## src/rtl/osc_freq_monitor_pkg.sv

```systemverilog
// rtl/osc_freq_monitor_pkg.sv - shared types and helpers for the oscillator frequency monitor
package osc_freq_monitor_pkg;

  typedef enum logic [1:0] {
    CH_FAIL = 2'd0,
    CH_QUAL = 2'd1,
    CH_OK   = 2'd2
  } ch_state_t;

  // Wide enough for QUAL_WIN up to 15
  localparam int QUAL_CNT_W = 4;

  function automatic int sel_width(input int num_ch);
    return (num_ch > 1) ? $clog2(num_ch) : 1;
  endfunction

endpackage

```

## src/rtl/osc_freq_monitor_chan.sv

```systemverilog
// rtl/osc_freq_monitor_chan.sv - per-channel synchroniser, edge counter and health state machine
// Counts synchronised rising edges over one window and qualifies the count against cfg bounds.
module osc_freq_monitor_chan
  import osc_freq_monitor_pkg::*;
#(
  parameter int CNT_W    = 16,
  parameter int QUAL_WIN = 2
) (
  input  logic             clk_i,
  input  logic             rst_ni,
  input  logic             en_i,
  input  logic             term_i,
  input  logic             osc_i,
  input  logic [CNT_W-1:0] cfg_lo_i,
  input  logic [CNT_W-1:0] cfg_hi_i,
  output logic [CNT_W-1:0] meas_cnt_o,
  output logic             ok_next_o,
  output logic             ch_ok_o
);

  localparam logic [CNT_W-1:0]      CNT_MAX   = '1;
  localparam logic [CNT_W-1:0]      CNT_ONE   = CNT_W'(1);
  localparam logic [QUAL_CNT_W-1:0] QUAL_ONE  = QUAL_CNT_W'(1);
  localparam logic [QUAL_CNT_W-1:0] QUAL_LAST = QUAL_CNT_W'(QUAL_WIN);

  logic                  sync1_q, sync2_q, dly_q;
  logic                  rise, in_bound;
  logic [CNT_W-1:0]      cnt_q, cnt_d, cnt_inc;
  logic [CNT_W-1:0]      meas_q;
  logic                  ok_q;
  ch_state_t             state_q, state_d;
  logic [QUAL_CNT_W-1:0] qual_q, qual_d;

  assign rise     = sync2_q & ~dly_q;
  // Saturating count that already includes an edge seen on the terminal cycle
  assign cnt_inc  = (rise && (cnt_q != CNT_MAX)) ? cnt_q + CNT_ONE : cnt_q;
  assign in_bound = (cfg_lo_i <= cnt_inc) && (cnt_inc <= cfg_hi_i);

  always_comb begin
    cnt_d = cnt_inc;
    if (!en_i || term_i) cnt_d = '0;
  end

  always_comb begin
    state_d = state_q;
    qual_d  = qual_q;
    if (term_i) begin
      unique case (state_q)
        CH_FAIL: begin
          if (in_bound) begin
            if (QUAL_WIN == 1) begin
              state_d = CH_OK;
            end else begin
              state_d = CH_QUAL;
              qual_d  = QUAL_ONE;
            end
          end
        end
        CH_QUAL: begin
          if (in_bound) begin
            qual_d = qual_q + QUAL_ONE;
            if (qual_d == QUAL_LAST) begin
              state_d = CH_OK;
              qual_d  = '0;
            end
          end else begin
            state_d = CH_FAIL;
            qual_d  = '0;
          end
        end
        CH_OK: begin
          if (!in_bound) state_d = CH_FAIL;
        end
        default: begin
          state_d = CH_FAIL;
          qual_d  = '0;
        end
      endcase
    end
  end

  always_ff @(posedge clk_i or negedge rst_ni) begin
    if (!rst_ni) begin
      sync1_q <= 1'b0;
      sync2_q <= 1'b0;
      dly_q   <= 1'b0;
      cnt_q   <= '0;
      meas_q  <= '0;
      ok_q    <= 1'b0;
      state_q <= CH_FAIL;
      qual_q  <= '0;
    end else begin
      sync1_q <= osc_i;
      sync2_q <= sync1_q;
      dly_q   <= sync2_q;
      cnt_q   <= cnt_d;
      state_q <= state_d;
      qual_q  <= qual_d;
      if (term_i) begin
        meas_q <= cnt_inc;
        ok_q   <= (state_d == CH_OK);
      end
    end
  end

  assign meas_cnt_o = meas_q;
  assign ok_next_o  = (state_d == CH_OK);
  assign ch_ok_o    = ok_q;

endmodule

```

## src/rtl/osc_freq_monitor.sv

```systemverilog
// rtl/osc_freq_monitor.sv - multi-channel oscillator health monitor with healthy-channel selector
// Optional sticky failure interrupt enabled by defining OSC_FREQ_MONITOR_IRQ_EN.
module osc_freq_monitor
  import osc_freq_monitor_pkg::*;
#(
  parameter int NUM_CH   = 3,
  parameter int CNT_W    = 16,
  parameter int WINDOW   = 50000,
  parameter int QUAL_WIN = 2,
  localparam int SEL_W   = sel_width(NUM_CH)
) (
  input  logic                    CLK,
  input  logic                    RESETN,
  input  logic                    en,
  input  logic [NUM_CH-1:0]       osc_in,
  input  logic [NUM_CH*CNT_W-1:0] cfg_lo,
  input  logic [NUM_CH*CNT_W-1:0] cfg_hi,
  output logic [NUM_CH*CNT_W-1:0] meas_cnt,
  output logic [NUM_CH-1:0]       ch_ok,
  output logic                    any_ok,
  output logic [SEL_W-1:0]        sel,
  output logic                    window_done,
  output logic                    sel_change
`ifdef OSC_FREQ_MONITOR_IRQ_EN
  ,
  input  logic                    irq_clr,
  output logic [NUM_CH-1:0]       fail_sticky,
  output logic                    irq
`endif
);

  localparam int               WIN_W    = $clog2(WINDOW);
  localparam logic [WIN_W-1:0] WIN_LAST = WIN_W'(WINDOW - 1);
  localparam logic [WIN_W-1:0] WIN_ONE  = WIN_W'(1);

  logic [WIN_W-1:0]  win_q, win_d;
  logic              term;
  logic [NUM_CH-1:0] ok_next;
  logic [SEL_W-1:0]  sel_q, sel_next;
  logic              any_ok_q, sel_change_q;

  assign term = en && (win_q == WIN_LAST);

  always_comb begin
    win_d = win_q + WIN_ONE;
    if (!en || term) win_d = '0;
  end

  for (genvar i = 0; i < NUM_CH; i++) begin : g_ch
    osc_freq_monitor_chan #(
      .CNT_W   (CNT_W),
      .QUAL_WIN(QUAL_WIN)
    ) u_chan (
      .clk_i     (CLK),
      .rst_ni    (RESETN),
      .en_i      (en),
      .term_i    (term),
      .osc_i     (osc_in[i]),
      .cfg_lo_i  (cfg_lo[i*CNT_W +: CNT_W]),
      .cfg_hi_i  (cfg_hi[i*CNT_W +: CNT_W]),
      .meas_cnt_o(meas_cnt[i*CNT_W +: CNT_W]),
      .ok_next_o (ok_next[i]),
      .ch_ok_o   (ch_ok[i])
    );
  end

  // Lowest healthy index wins; with nothing healthy the previous choice is kept
  always_comb begin
    sel_next = sel_q;
    for (int i = NUM_CH - 1; i >= 0; i--) begin
      if (ok_next[i]) sel_next = SEL_W'(i);
    end
  end

  always_ff @(posedge CLK or negedge RESETN) begin
    if (!RESETN) begin
      win_q        <= '0;
      sel_q        <= '0;
      any_ok_q     <= 1'b0;
      sel_change_q <= 1'b0;
    end else begin
      win_q        <= win_d;
      sel_change_q <= 1'b0;
      if (term) begin
        any_ok_q     <= |ok_next;
        sel_q        <= sel_next;
        sel_change_q <= (sel_next != sel_q);
      end
    end
  end

  assign window_done = term;
  assign any_ok      = any_ok_q;
  assign sel         = sel_q;
  assign sel_change  = sel_change_q;

`ifdef OSC_FREQ_MONITOR_IRQ_EN
  logic [NUM_CH-1:0] fail_evt, sticky_q, sticky_d;
  logic              irq_q;

  // A channel can only leave OK for FAIL, so a registered OK with a non-OK next state is a drop
  assign fail_evt = {NUM_CH{term}} & ch_ok & ~ok_next;
  assign sticky_d = (irq_clr ? '0 : sticky_q) | fail_evt;

  always_ff @(posedge CLK or negedge RESETN) begin
    if (!RESETN) begin
      sticky_q <= '0;
      irq_q    <= 1'b0;
    end else begin
      sticky_q <= sticky_d;
      irq_q    <= |sticky_d;
    end
  end

  assign fail_sticky = sticky_q;
  assign irq         = irq_q;
`endif

endmodule

```

## config.mk

```make
export PLATFORM = asap7
export DESIGN_NAME = osc_freq_monitor
export DESIGN_NICKNAME = d
export VERILOG_FILES = /design/src/rtl/osc_freq_monitor_pkg.sv /design/src/rtl/osc_freq_monitor_chan.sv /design/src/rtl/osc_freq_monitor.sv
export SDC_FILE = /design/constraint.sdc
export NUM_CORES = 1
export LEC_CHECK = 0
export BUFFER_PORTS_ARGS = -buffer_cell BUFx2_ASAP7_75t_R
export CORE_ASPECT_RATIO = 2
export CORE_MARGIN = 1
export CORE_UTILIZATION = 40
export CORNER = BC
export DETAILED_ROUTE_END_ITERATION = 6
export GPL_TIMING_DRIVEN = 0
export PLACE_DENSITY_LB_ADDON = 0.3
export SETUP_SLACK_MARGIN = 20.0
export SYNTH_ARGS = -nofsm -noshare
export SYNTH_HDL_FRONTEND = slang
export SYNTH_SLANG_ARGS = --single-unit
```

## constraint.sdc

```tcl
# times in ps, capacitances in fF
create_clock -name CLK -period 480 [get_ports CLK]
set_input_delay 96 -clock CLK [delete_from_list [all_inputs] [get_ports CLK]]
set_output_delay 96 -clock CLK [all_outputs]
set_load 2 [all_outputs]
```

==> results.md <==
- Status: complete, no violations
- Hpwl dp: 3611 um
- Chip Width: 16.72 um
- Routed WL: 4462 um
- Crit start category: flip-flop
- Slowest stage cell, crit path: DFFASRHQNx1
- Die height: 31.43 um
- Stages on worst setup path: 15
- Post-synthesis xor/xnor area fraction: 0.07876
- RSZ-0062 raised after global routing: false
- DR pass1 iterations: 4
- Setup ws final: 36.58 ps
- Initial Util: 0.4045
- Root buf cell: BUFx8
- Later-pin clock latency in the skew report: 60 ps
- Worst setup EP type: flip-flop
- Critical Path AT: 487 ps
- Maximum VDD drop: 3.003 mV
- Async SR Flop Fraction: 1.000
- Post-DRT Antenna Nets: 0
- IO Pins: 158
- Main area contributors after synthesis: DFFASRHQNx1, XNOR2x2, INVx1
- Total power: 1.014 mW
- Row count: 108
- Hold Path Class: reg -> reg
- Largest net degree at the start of global routing: 58
- Nets: 1784
- Core Area: 428.3 sq um
- Worst-Margin Slew: 163.1 ps
- Post-synthesis register bit count: 146
- CP max stage delay: 52 ps
- Gr usage total: 0.1012
- Placement Setup Slack: 43.53 ps
- Crit. Startpoint: g_ch[2].u_chan.cnt_q[2]$_DFF_PN0_
- Residual DRC: 0
- Final TNS setup: 0 ps
- Most instantiated library cell after synthesis: INVx1
- Slew margin rel.: 0.4905
- Hold Crit Depth: 1
- Top cell type by total area after synthesis: DFFASRHQNx1
- Fin util: 0.4778
- Delay-heaviest family, CP: compound AO/OA/AOI/OAI gates
- Starting DRC count in detailed routing: 212
- Crit Path Class: reg -> reg
- Sink Count: 146
- Required time worst endpoint: 524 ps
- Min cycle time layout: 443.4 ps
- CP endpoint: sel[0]$_DFFE_PN0P_
- Fin. Hold Viols: 0
- Share of cells above drive strength 1: 0.3489
- Syn Inst Count: 1362
- Clk slew on worst S/H paths: 11 ps
- Top cells by count, synth: INVx1, DFFASRHQNx1, AO21x1, AND3x1, NOR2x1
- CTS resizes: 0
- Vias: 13600
- Setup bufs post-CTS: 0
- Most used flip-flop cell after synthesis: DFFASRHQNx1
- Main combinational cell family by area after synthesis: simple AND/OR/NAND/NOR gates
- Simple-Gate Fraction of Synth Area: 0.3044
- Period utilization: 0.9238
- Layout Skew: 5.374 ps
- Layout area overhead: 18.11%
- CTS Buffer Depth: 2
- Power Dens Cells: 4955 nW/um^2
- Yosys warning total: 1
- Syn_area_per_cell: 0.1272 sq um
- H-tree Lvls: 4
- R2r setup slk: 37 ps
- Port Buffers: 154
- First-pass GRT wire length: 6731 um
- GRT overflow: 0
- Finish-stage setup viols: 0
- DR vias/cell: 7.120
- Cts hold-fix bufs: 0
- Worst r2r dst: sel[0]$_DFFE_PN0P_
- Critical-path cell list: OR5x1 -> BUFx6f -> OR5x1 -> BUFx6f -> OR4x1 -> AO32x1 -> OR4x1 -> NOR2x1 -> AO22x1 -> AO31x2 -> AO211x2 -> OAI21x1 -> OA211x2 -> OAI21x1 -> AO21x2
- Post-synth cell types: 47
- Reg2reg start: g_ch[2].u_chan.cnt_q[2]$_DFF_PN0_
- Diode count: 0
- Sequential share of the synthesized area: 0.3194
- CTS tree: done
- Wire per inst: 2.336 um
- Vias in the first global route: 12740
- FMAX: 2255 MHz
- Leak: 119.0 nW
- Worst hold slack: 30.85 ps
- Cell Area, Synth: 173.3 sq um
- CTS Buf Count: 17
- Worst Reg-to-Reg Cells: 15
- Maximum fanout along the worst path: 10
- Adder-cell share of the synthesized area: 0.01363
- Share of the synthesized area in the top cell type: 0.3194
- Routability Congestion: 0.5765
- Compound-cell area share of the yosys netlist: 0.2023
- Crit path buf inv count: 2
- # Max-Cap Violations: 0
- Die area: 525.4 sq um
- Max-slew violations: 0
## power breakdown
part	internal, mW	leakage [nW]	switching (mW)
sequential	0.273	15.1	0.00345
combinational	0.0700	97.3	0.0813
clock	0.365	6.62	0.221
## worst min-delay path by stage
stage	startpoint	to	slack (ps)
6_report	g_ch[1].u_chan.sync1_q$_DFF_PN0_	g_ch[1].u_chan.sync2_q$_DFF_PN0_	31
3_5_place_dp	g_ch[2].u_chan.sync1_q$_DFF_PN0_	g_ch[2].u_chan.sync2_q$_DFF_PN0_	31
2_1_floorplan	g_ch[0].u_chan.sync1_q$_DFF_PN0_	g_ch[0].u_chan.sync2_q$_DFF_PN0_	31
5_1_grt	osc_in[1]	g_ch[1].u_chan.sync1_q$_DFF_PN0_	30
4_1_cts	osc_in[2]	g_ch[2].u_chan.sync1_q$_DFF_PN0_	30
3_3_place_gp	g_ch[1].u_chan.sync1_q$_DFF_PN0_	g_ch[1].u_chan.sync2_q$_DFF_PN0_	31
## layout make-up
cell class | count | area (sq um)
inverter | 179 | 7.859
timing repair buffer | 156 | 11.88
sequential | 146 | 55.35
tap | 216 | 6.299
buffer | 80 | 6.211
fill | 2271 | 223.7
multi-input combinational | 956 | 103.8
tie | 146 | 6.386
clock buffer | 21 | 5.963
clock inverter | 10 | 0.8894
## sequential cells by signal, indices dropped and copies added, names as in the netlist
register                count
g_ch.u_chan.cnt_q          48
g_ch.u_chan.meas_cnt_o     48
win_q                      16
g_ch.u_chan.qual_q         12
g_ch.u_chan.state_q         6
g_ch.u_chan.ch_ok_o         3
g_ch.u_chan.dly_q           3
g_ch.u_chan.sync1_q         3
g_ch.u_chan.sync2_q         3
sel                         2
any_ok                      1
sel_change                  1
## layer usage
layer	wire [um]	track usage	part of all wire	vias to the layer above
M1	-	-	-	5224
M2	1412	0.1937	0.32	7575
M3	2548	0.2410	0.57	736
M4	404	0.02674	0.091	64
M5	97	0.02246	0.022	0
M6	0	0	0	0
M7	0	0	0	-
## stage by stage
step	cells	area, sq um
after floorplan	1507	179.6
after global placement	1877	197.1
after detailed placement	1879	197.8
after CTS	1910	204.6
after global routing	1910	204.6
final	1910	204.6
## cell usage in the layout, fill, tap and decap left out, drive strengths merged, types with 18 or more instances in the layout
cell type	n
BUF	257
INV	189
DFFASRHQN	146
TIEHI	146
AO21	89
AND3	87
NOR2	79
AND2	77
OR3	74
NAND2	69
XNOR2	55
OA21	51
OR4	46
OR2	34
OAI21	34
XOR2	30
AND4	25
OA211	23
OR5	21
AOI21	20
MAJ	18
## cell families after synthesis
group	count (synthesis)
buffers and inverters	259
adder cells (fa/ha/maj)	18
XOR/XNOR	85
other	1
AND/OR/NAND/NOR	552
flip-flops	146
AO/OA/AOI/OAI	301
No activity file was read; power rests on OpenSTA's default activity.
